<file path="src/rtl/deinterleaver.sv">
// Receive-side block deinterleaver. It writes each bit at its original position k(j) in one of
// two banks (ping-pong) and streams every complete block out in order k = 0..NCBPS-1.
module deinterleaver #(
    parameter int NCBPS = 192,
    parameter int NCPC  = 2,
    parameter int D     = 16
) (
    input  logic                     clk,
    input  logic                     resetN,
    input  logic                     valid_demod,
    input  logic                     data_in,
    input  logic                     ready_fec,
    output logic                     ready_deinterleaver,
    output logic                     valid_deinterleaver,
    output logic                     data_out,
    output logic [$clog2(NCBPS)-1:0] data_out_index
);
    localparam int S  = (NCPC / 2 > 1) ? NCPC / 2 : 1;
    localparam int W  = $clog2(NCBPS);
    // MW holds D*m for m up to NCBPS-1, so the mapping arithmetic never truncates.
    localparam int MW = $clog2(D * NCBPS);
    localparam logic [W-1:0] LAST = W'(NCBPS - 1);

    function automatic logic [MW-1:0] map_k(input logic [W-1:0] j);
        logic [MW-1:0] jw;
        logic [MW-1:0] m;
        logic [MW-1:0] dm;
        jw = MW'(j);
        m  = MW'(S) * (jw / MW'(S)) + ((jw + (MW'(D) * jw) / MW'(NCBPS)) % MW'(S));
        dm = MW'(D) * m;
        return dm - MW'(NCBPS - 1) * (dm / MW'(NCBPS));
    endfunction

    logic [1:0][NCBPS-1:0] bank_q;
    logic [1:0]            full_q, full_d;
    logic [W-1:0]          wr_cnt_q, wr_cnt_d;
    logic [W-1:0]          rd_cnt_q, rd_cnt_d;
    logic                  wr_bank_q, wr_bank_d;
    logic                  rd_bank_q, rd_bank_d;
    logic                  wr_fire, rd_fire;
    logic [MW-1:0]         wr_k;

    assign ready_deinterleaver = !full_q[wr_bank_q];
    assign valid_deinterleaver = full_q[rd_bank_q];
    assign data_out            = bank_q[rd_bank_q][rd_cnt_q];
    assign data_out_index      = rd_cnt_q;

    assign wr_fire = valid_demod && ready_deinterleaver;
    assign rd_fire = valid_deinterleaver && ready_fec;
    assign wr_k    = map_k(wr_cnt_q);

    // The write bank is never full and the read bank is always full when active,
    // so a completing write and a completing read always touch different flags.
    always_comb begin
        full_d    = full_q;
        wr_cnt_d  = wr_cnt_q;
        rd_cnt_d  = rd_cnt_q;
        wr_bank_d = wr_bank_q;
        rd_bank_d = rd_bank_q;
        if (wr_fire) begin
            if (wr_cnt_q == LAST) begin
                full_d[wr_bank_q] = 1'b1;
                wr_cnt_d          = '0;
                wr_bank_d         = !wr_bank_q;
            end else begin
                wr_cnt_d = wr_cnt_q + 1'b1;
            end
        end
        if (rd_fire) begin
            if (rd_cnt_q == LAST) begin
                full_d[rd_bank_q] = 1'b0;
                rd_cnt_d          = '0;
                rd_bank_d         = !rd_bank_q;
            end else begin
                rd_cnt_d = rd_cnt_q + 1'b1;
            end
        end
    end

    always_ff @(posedge clk) begin
        if (!resetN) begin
            full_q    <= '0;
            wr_cnt_q  <= '0;
            rd_cnt_q  <= '0;
            wr_bank_q <= 1'b0;
            rd_bank_q <= 1'b0;
        end else begin
            full_q    <= full_d;
            wr_cnt_q  <= wr_cnt_d;
            rd_cnt_q  <= rd_cnt_d;
            wr_bank_q <= wr_bank_d;
            rd_bank_q <= rd_bank_d;
        end
    end

    // Bank storage is deliberately not reset; a discarded partial block is simply overwritten.
    always_ff @(posedge clk) begin
        if (wr_fire) begin
            for (int i = 0; i < NCBPS; i++) begin
                if (wr_k == MW'(i)) begin
                    bank_q[wr_bank_q][i] <= data_in;
                end
            end
        end
    end
endmodule

</file>
<file path="config.mk">
export PLATFORM = ihp-sg13g2
export DESIGN_NAME = deinterleaver
export DESIGN_NICKNAME = d
export VERILOG_FILES = /design/src/rtl/deinterleaver.sv
export SDC_FILE = /design/constraint.sdc
export NUM_CORES = 1
export LEC_CHECK = 0
export ABC_AREA = 1
export BUFFER_PORTS_ARGS = -buffer_cell sg13g2_buf_2
export CORE_ASPECT_RATIO = 0.8
export CORE_MARGIN = 20
export CORE_UTILIZATION = 39
export CTS_CLUSTER_SIZE = 6
export DETAILED_ROUTE_END_ITERATION = 6
export GPL_TIMING_DRIVEN = 0
export PLACE_DENSITY = 0.55
export SYNTH_ARGS = -nofsm -noshare
export SYNTH_HDL_FRONTEND = slang
export SYNTH_SLANG_ARGS = --single-unit
</file>
<file path="constraint.sdc">
create_clock -name clk -period 7.35 [get_ports clk]
set_input_delay 1.47 -clock clk [delete_from_list [all_inputs] [get_ports clk]]
set_output_delay 1.47 -clock clk [all_outputs]
set_load 0.005 [all_outputs]
</file>
==> flow_summary_export.csv, run 1 <==
group,metric,value,unit
critical_path,reg2reg_slack,3.14,ns
placement,place.gp.congestion,0.491,
yosys,synthMostInstantiatedCell,"nand2_1",
floorplan,n_tap_cell,0,
yosys,synth.area.top_cells,"dfrbpq_1 45%, nand2_1 9.0%, o21ai_1 8.5%, nand3_1 8.0%, nor3_2 4.7%",
global_route,grt_pass1_wl,215,mm
critical_path,worstPathArrival,4.08,ns
floorplan,die_area,0.141,mm²
status,violations,"max-fanout violations",
global_route,grt_usage,0.144,
hold_path,hold_path_class,"reg -> reg",
drt,dr.pass1.iters,5,
yosys,synthCells,3006,
drt,remaining_drc_errors,0,
timing,hold_viol,0,
power_and_ir_drop,power,7420,µW
yosys,ys.flop_type,"dfrbpq_1",
critical_path,timing.rr.start,"wr_cnt_q[7]",
timing,tightest_slew,0.612,ns
timing,period_minus_slack,5.55,ns
critical_path,cp.required,5.88,ns
timing,whs,0.283,ns
hold_path,holdPathStages,2,
timing,fin_skew,0.0153,ns
drt,routed_wire_length_per_instance,42.0,µm
power_and_ir_drop,power_density,140,mW/mm²
timing,setup_viol,0,
hold_path,min_to,"bank_q[48]",
yosys,avgSynthCellArea,14.5,µm²
global_route,overflow,0,
yosys,synth.distinct_cells,37,
hold_path,hp-start,"bank_q[48]",
power_and_ir_drop,leakage,3.84,µW
clocking,cts_buffers,85,
clocking,ctsResizeCount,0,
drt,routed_wl,158,mm
clocking,cts_buffer_depth,3,
yosys,synth_common_cells,"539 x nand2_1, 408 x o21ai_1, 404 x dfrbpq_1",
critical_path,cp-end-kind,"output pin",
yosys,synth_seq_area_share,0.453,
clocking,clkSinkCount,404,
yosys,yosys.area.top_type,"dfrbpq_1",
global_route,grt_pass1_vias,23700,
final_layout,drive_gt1_frac,0.104,
clocking,clockRootBuffer,"buf_16",
final_layout,antenna_cells,0,
timing,slew-limit-headroom,0.756,
floorplan,start_util,0.396,
drt,ant_nets,0,
critical_path,startpoint_type,"flop",
clocking,hold_buffers,0,
critical_path,r2r_end,"bank_q[96]",
clocking,postCtsSetupBuffers,0,
yosys,syn_area,0.0437,mm²
yosys,yosysTopAreaCellShare,0.453,
timing,drv_fanout,1,
clocking,cts_tree,"done",
final_layout,area_growth,21.2,%
clocking,h-tree-depth,4,
global_route,grt_max_degree,17,
drt,vias,24700,
yosys,ys_seq_elements,404,
timing,fmax,0.180,GHz
placement,placed_cell_area,0.0485,mm²
critical_path,ff2ff_path_depth,34,
yosys,yosys_warnings,1,
drt,vias_per_cell,6.56,
critical_path,setup.worst_path.start,"data_out_index[1]",
status,status,"complete, but fails checks",
global_route,grt_antenna_before_repair,0,
final_layout,final_util,0.480,
clocking,clk_pin_slew_worst_paths,0.02,ns
critical_path,cp_max_fo,8,
floorplan,core.rowCount,78,
drt,drt_iter0_markers,2055,
floorplan,io_pins,16,
clocking,clk_latency,0.35,ns
timing,finalMaxSlewViolations,0,
placement,portBuffers,13,
timing,rsz0062_at_grt,"no",
placement,dp_hpwl,124,mm
floorplan,die_w,414,µm
final_layout,final_cell_area,0.0529,mm²
critical_path,path_class,"reg -> out",
power_and_ir_drop,max-vdd-ir-drop,4.18,mV
flow_run,drv_cap,0,
timing,tns,0,ns
floorplan,die_y,339,µm
final_layout,final_net_count,3763,
floorplan,core,0.110,mm²
timing,finalCritPeriodShare,0.755,
[registers in the layout, indices dropped and copies added, names as in the netlist]
name and cells:
bank_q 384, data_out_index 8, full_q 2, rd_bank_q 1, wr_bank_q 1, wr_cnt_q 8
[worst max-delay path: stages, from the launching register on]
cell	delay, ns
dfrbpq_1	0.22
buf_1	0.18
inv_1	0.16
buf_1	0.33
nor2_1	0.11
buf_1	0.19
buf_1	0.36
inv_1	0.21
buf_1	0.25
buf_1	0.35
a21oi_1	0.13
o21ai_1	0.07
nand4_1	0.10
a21oi_1	0.10
o21ai_1	0.29
nand3_1	0.29
nand4_1	0.09
nor2b_1	0.17
buf_2	0.12
[metrics by stage]
stage | instances | setup WS, ns
final | 3769 | 1.80
after global routing | 3769 | 1.66
after CTS | 3769 | 1.87
after detailed placement | 3671 | 2.26
after global placement | 3422 | 2.72
after floorplan | 3409 | 4.50
[power breakdown]
| group | internal [µW] | switching [µW] | total [µW] |
|---|---|---|---|
| combinational | 496 | 1040 | 1540 |
| sequential | 3090 | 33.9 | 3120 |
| clock | 1910 | 843 | 2760 |
| total | 5490 | 1920 | 7420 |
[cell usage in the layout, fill, tap and decap left out, drive strengths merged, types with 66 or more instances in the layout]
master	synthesis	layout
inv	248	249
nor3	144	144
buf	286	645
nor2	66	66
nand4	128	128
nand2	564	564
tiehi	1	404
nand2b	107	107
a21oi	137	137
dfrbpq	404	404
o21ai	408	408
nand3	384	384
[area by class of cell]
| class | instances | area [µm²] |
|---|---|---|
| Timing Repair Buffer | 262 | 1930 |
| Sequential cell | 404 | 19800 |
| Clock buffer | 97 | 4400 |
| Clock inverter | 1 | 10.9 |
| Tie cell | 404 | 2930 |
| Inverter | 248 | 1430 |
| Buffer | 286 | 2950 |
| Fill cell | 6598 | 57300 |
| Multi-Input combinational cell | 2067 | 19500 |
[worst max-delay path by stage]
| stage | endpoint | slack, ns | cells after the start |
|---|---|---|---|
| global placement | data_out | 2.72 | 15 |
| global route | data_out | 1.66 | 18 |
| CTS | data_out | 1.87 | 18 |
| detailed placement | data_out | 2.26 | 18 |
| finish | data_out | 1.80 | 18 |
| floorplan | data_out | 4.50 | 13 |
[per-layer routing]
| layer | routed length (µm) | GRT usage | part of all wire | vias up |
|---|---|---|---|---|
| Metal4 | 12900 | 0.0127 | 0.082 | 115 |
| Metal3 | 77800 | 0.257 | 0.49 | 1391 |
| Metal2 | 64500 | 0.299 | 0.41 | 11700 |
| Metal5 | 2920 | 0.00819 | 0.018 | - |
| Metal1 | - | - | - | 11500 |
[cell families after synthesis]
family | after synthesis | synth area share
XOR/XNOR | 26 | 0.00864
AND/OR/NAND/NOR | 1426 | 0.301
flip-flops | 404 | 0.453
multiplexers | 30 | 0.0125
other | 1 | 0.000166
AO/OA/AOI/OAI | 585 | 0.124
buffers and inverters | 534 | 0.100
No activity file was read; power rests on OpenSTA's default activity.
==> inputs of run 2 (changes only) <==
--- a/config.mk
+++ b/config.mk
@@ -5,7 +5,7 @@
 export SDC_FILE = /design/constraint.sdc
 export NUM_CORES = 1
 export LEC_CHECK = 0
-export ABC_AREA = 1
+export ABC_AREA = 0
 export BUFFER_PORTS_ARGS = -buffer_cell sg13g2_buf_2
 export CORE_ASPECT_RATIO = 0.8
 export CORE_MARGIN = 20
@@ -13,7 +13,7 @@
 export CTS_CLUSTER_SIZE = 6
 export DETAILED_ROUTE_END_ITERATION = 6
 export GPL_TIMING_DRIVEN = 0
-export PLACE_DENSITY = 0.55
+export PLACE_DENSITY = 0.57
 export SYNTH_ARGS = -nofsm -noshare
 export SYNTH_HDL_FRONTEND = slang
 export SYNTH_SLANG_ARGS = --single-unit
==> constraint.sdc (replaced) <==
create_clock -name clk -period 5 [get_ports clk]
set_input_delay 1 -clock clk [delete_from_list [all_inputs] [get_ports clk]]
set_output_delay 1 -clock clk [all_outputs]
set_load 0.005 [all_outputs]
==> flow_summary_export.csv, run 2 <==
group,metric,value,unit
status,status,"complete, but fails checks",
status,violations,"max-fanout violations",
drt,vias_per_cell,6.93,
yosys,ys_seq_elements,404,
yosys,synth_common_cells,"404 x dfrbpq_1, 389 x mux2_1, 289 x nand3_1",
clocking,cts_buffer_depth,3,
drt,route.layer.metal2.wl,60.2,mm
critical_path,cp_slowest_stage_delay,0.44,ns
floorplan,core.rowCount,78,
critical_path,cp.required,4.00,ns
floorplan,n_tap_cell,0,
floorplan,io_pins,16,
final_layout,top_register,"bank_q",
drt,remaining_drc_errors,0,
global_route,grt_antenna_before_repair,0,
placement,placed_cell_area,0.0486,mm²
placement,dp_hpwl,122,mm
global_route,grt_pass1_vias,22600,
drt,routed_wl,151,mm
final_layout,drive_gt1_frac,0.0782,
drt,dr.pass1.iters,5,
hold_path,hp-start,"bank_q[255]",
drt,drt_iter0_markers,1922,
placement,portBuffers,13,
final_layout,largest_reg_flops,384,
floorplan,die_area,0.141,mm²
final_layout,nFillCells,6410,
drt,wl_metal4,10.6,mm
critical_path,startpoint_type,"flop",
power_and_ir_drop,max-vdd-ir-drop,3.63,mV
drt,routed_wire_length_per_instance,47.1,µm
yosys,synthCells,2483,
final_layout,area_growth,20.5,%
clocking,clk_pin_slew_worst_paths,0.03,ns
final_layout,antenna_cells,0,
yosys,synth.distinct_cells,39,
timing,tns,0,ns
clocking,clk_latency,0.33,ns
clocking,clockRootBuffer,"buf_16",
yosys,ys.flop_type,"dfrbpq_1",
yosys,avgSynthCellArea,17.7,µm²
drt,dr_wl_metal3,77.2,mm
placement,place.gp.congestion,0.544,
final_layout,final_cell_area,0.0530,mm²
clocking,clkSinkCount,404,
clocking,cts_tree,"done",
yosys,synth_seq_area_share,0.450,
critical_path,cp-end-kind,"output pin",
floorplan,start_util,0.398,
critical_path,timing.rr.start,"wr_cnt_q[5]",
timing,finalMaxSlewViolations,0,
timing,fin_skew,0.0132,ns
timing,drv_fanout,1,
critical_path,worstPathArrival,3.78,ns
drt,ant_nets,0,
critical_path,path_class,"reg -> out",
global_route,overflow,0,
global_route,grt_usage,0.137,
yosys,syn_area,0.0440,mm²
floorplan,die_w,415,µm
timing,hold_viol,0,
flow_run,drv_cap,0,
final_layout,final_net_count,3205,
yosys,synth.area.top_cells,"dfrbpq_1 45%, mux2_1 16%, nand3_1 6.0%, mux4_1 4.3%, nand2_1 3.2%",
timing,tightest_slew,1.23,ns
timing,fmax,0.209,GHz
power_and_ir_drop,power,8920,µW
critical_path,crit_chain,"buf_1 -> buf_1 -> buf_1 -> buf_1 -> buf_1 -> buf_1 -> buf_2 -> mux4_1 -> nand2b_1 -> nand4_1 -> o21ai_1 -> mux4_1 -> a22oi_1 -> a21oi_1 -> buf_2",
critical_path,cpMaxStageDelayCell,"buf_1",
timing,period_minus_slack,4.78,ns
critical_path,cp_max_fo,8,
floorplan,die_y,340,µm
power_and_ir_drop,power_density,168,mW/mm²
hold_path,hold_path_class,"reg -> reg",
critical_path,crit_top_cell,"buf_1",
global_route,grt_max_degree,17,
yosys,yosys_warnings,1,
yosys,yosysTopAreaCellShare,0.450,
final_layout,layout_common_cells,"404 x dfrbpq_1, 404 x tiehi, 389 x mux2_1, 386 x buf_1, 289 x nand3_1",
floorplan,core,0.111,mm²
yosys,yosys.area.top_type,"dfrbpq_1",
timing,slew-limit-headroom,0.509,
power_and_ir_drop,leakage,3.89,µW
clocking,h-tree-depth,4,
timing,finalCritPeriodShare,0.957,
global_route,grt_pass1_wl,207,mm
timing,setup_viol,0,
yosys,synthMostInstantiatedCell,"dfrbpq_1",
clocking,cts_buffers,85,
timing,rsz0062_at_grt,"no",
drt,vias,22300,
critical_path,setup.worst_path.start,"rd_bank_q",
-- run 2: cell count changes in the layout (fill, tap and decap cells not counted), moves of 33 or more --
cell	previous run	this run
buf_1	444	386
buf_2	46	96
mux2_1	30	389
nor3_2	125	0
nand4_1	128	47
nand3_1	384	289
mux4_1	0	50
a221oi_1	1	34
a21oi_1	135	89
and2_1	4	67
nor2_1	58	147
nand2_1	539	192
o21ai_1	408	148
inv_1	222	30
-- run 2: timing repair --
action / 4_1_cts / 5_1_grt
hold buffers: 0 / 0
setup buffers: 0 / 0
gates resized for setup: 1 / 6
setup endpoints to repair: 1 / 1
gates cloned: 0 / 0
-- run 2: routing by layer --
layer,vias to the layer above,part of all wire,track usage
Metal3,1325,0.51,0.258
Metal2,10600,0.40,0.268
Metal5,-,0.022,0.00740
Metal4,175,0.070,0.0134
Metal1,10200,-,-
-- run 2: area by class of cell --
type / instances / area, µm² / area share
buffer: 302 / 2940 / 0.0556
clock buffer: 97 / 4400 / 0.0830
clock inverter: 1 / 10.9 / 0.000205
inverter: 32 / 178 / 0.00335
multi-input combinational: 1744 / 21100 / 0.397
sequential: 404 / 19800 / 0.373
tie: 404 / 2930 / 0.0553
timing repair buffer: 227 / 1680 / 0.0318
-- run 2: logic make-up after synthesis --
kind of cell           synth area share
AO/OA/AOI/OAI                    0.0748
XOR/XNOR                         0.0109
buffers and inverters            0.0710
flip-flops                        0.450
multiplexers                      0.204
other                          0.000165
AND/OR/NAND/NOR                   0.190
-- run 2: final timing paths --
| check | end | depth (start not counted) | slack, ns |
|---|---|---|---|
| worst min-delay path | bank_q[255] | 2 | 0.30 |
| worst max register to register | bank_q[248] | 26 | 0.84 |
| worst min register to register | bank_q[255] | 2 | 0.30 |
| worst max-delay path | data_out | 15 | 0.22 |
-- run 2: through the flow --
step | util | setup WS [ns] | cells | hold slack (ns)
2_1_floorplan | - | 2.13 | 2886 | 0.262
3_3_place_gp | 0.426 | 0.653 | 2899 | 0.285
3_5_place_dp | 0.440 | 0.317 | 3113 | 0.293
4_1_cts | 0.479 | 0.0471 | 3211 | 0.302
5_1_grt | 0.480 | 0.0282 | 3211 | 0.315
6_report | 0.480 | 0.217 | 3211 | 0.304
-- run 2: power by group --
part	internal, µW	switching (µW)
combinational	122	342
clock	2810	1240
sequential	4380	12.3
total	7320	1600
-- run 2: worst max-delay path: cells and delay by family (launching register included) --
family	cells	cell delay [ns]
and+or+nand+nor	2	0.16
muxes	2	0.61
AOI/OAI and AO/OA	3	0.44
DFF	1	0.17
buffers and inverters	8	2.06
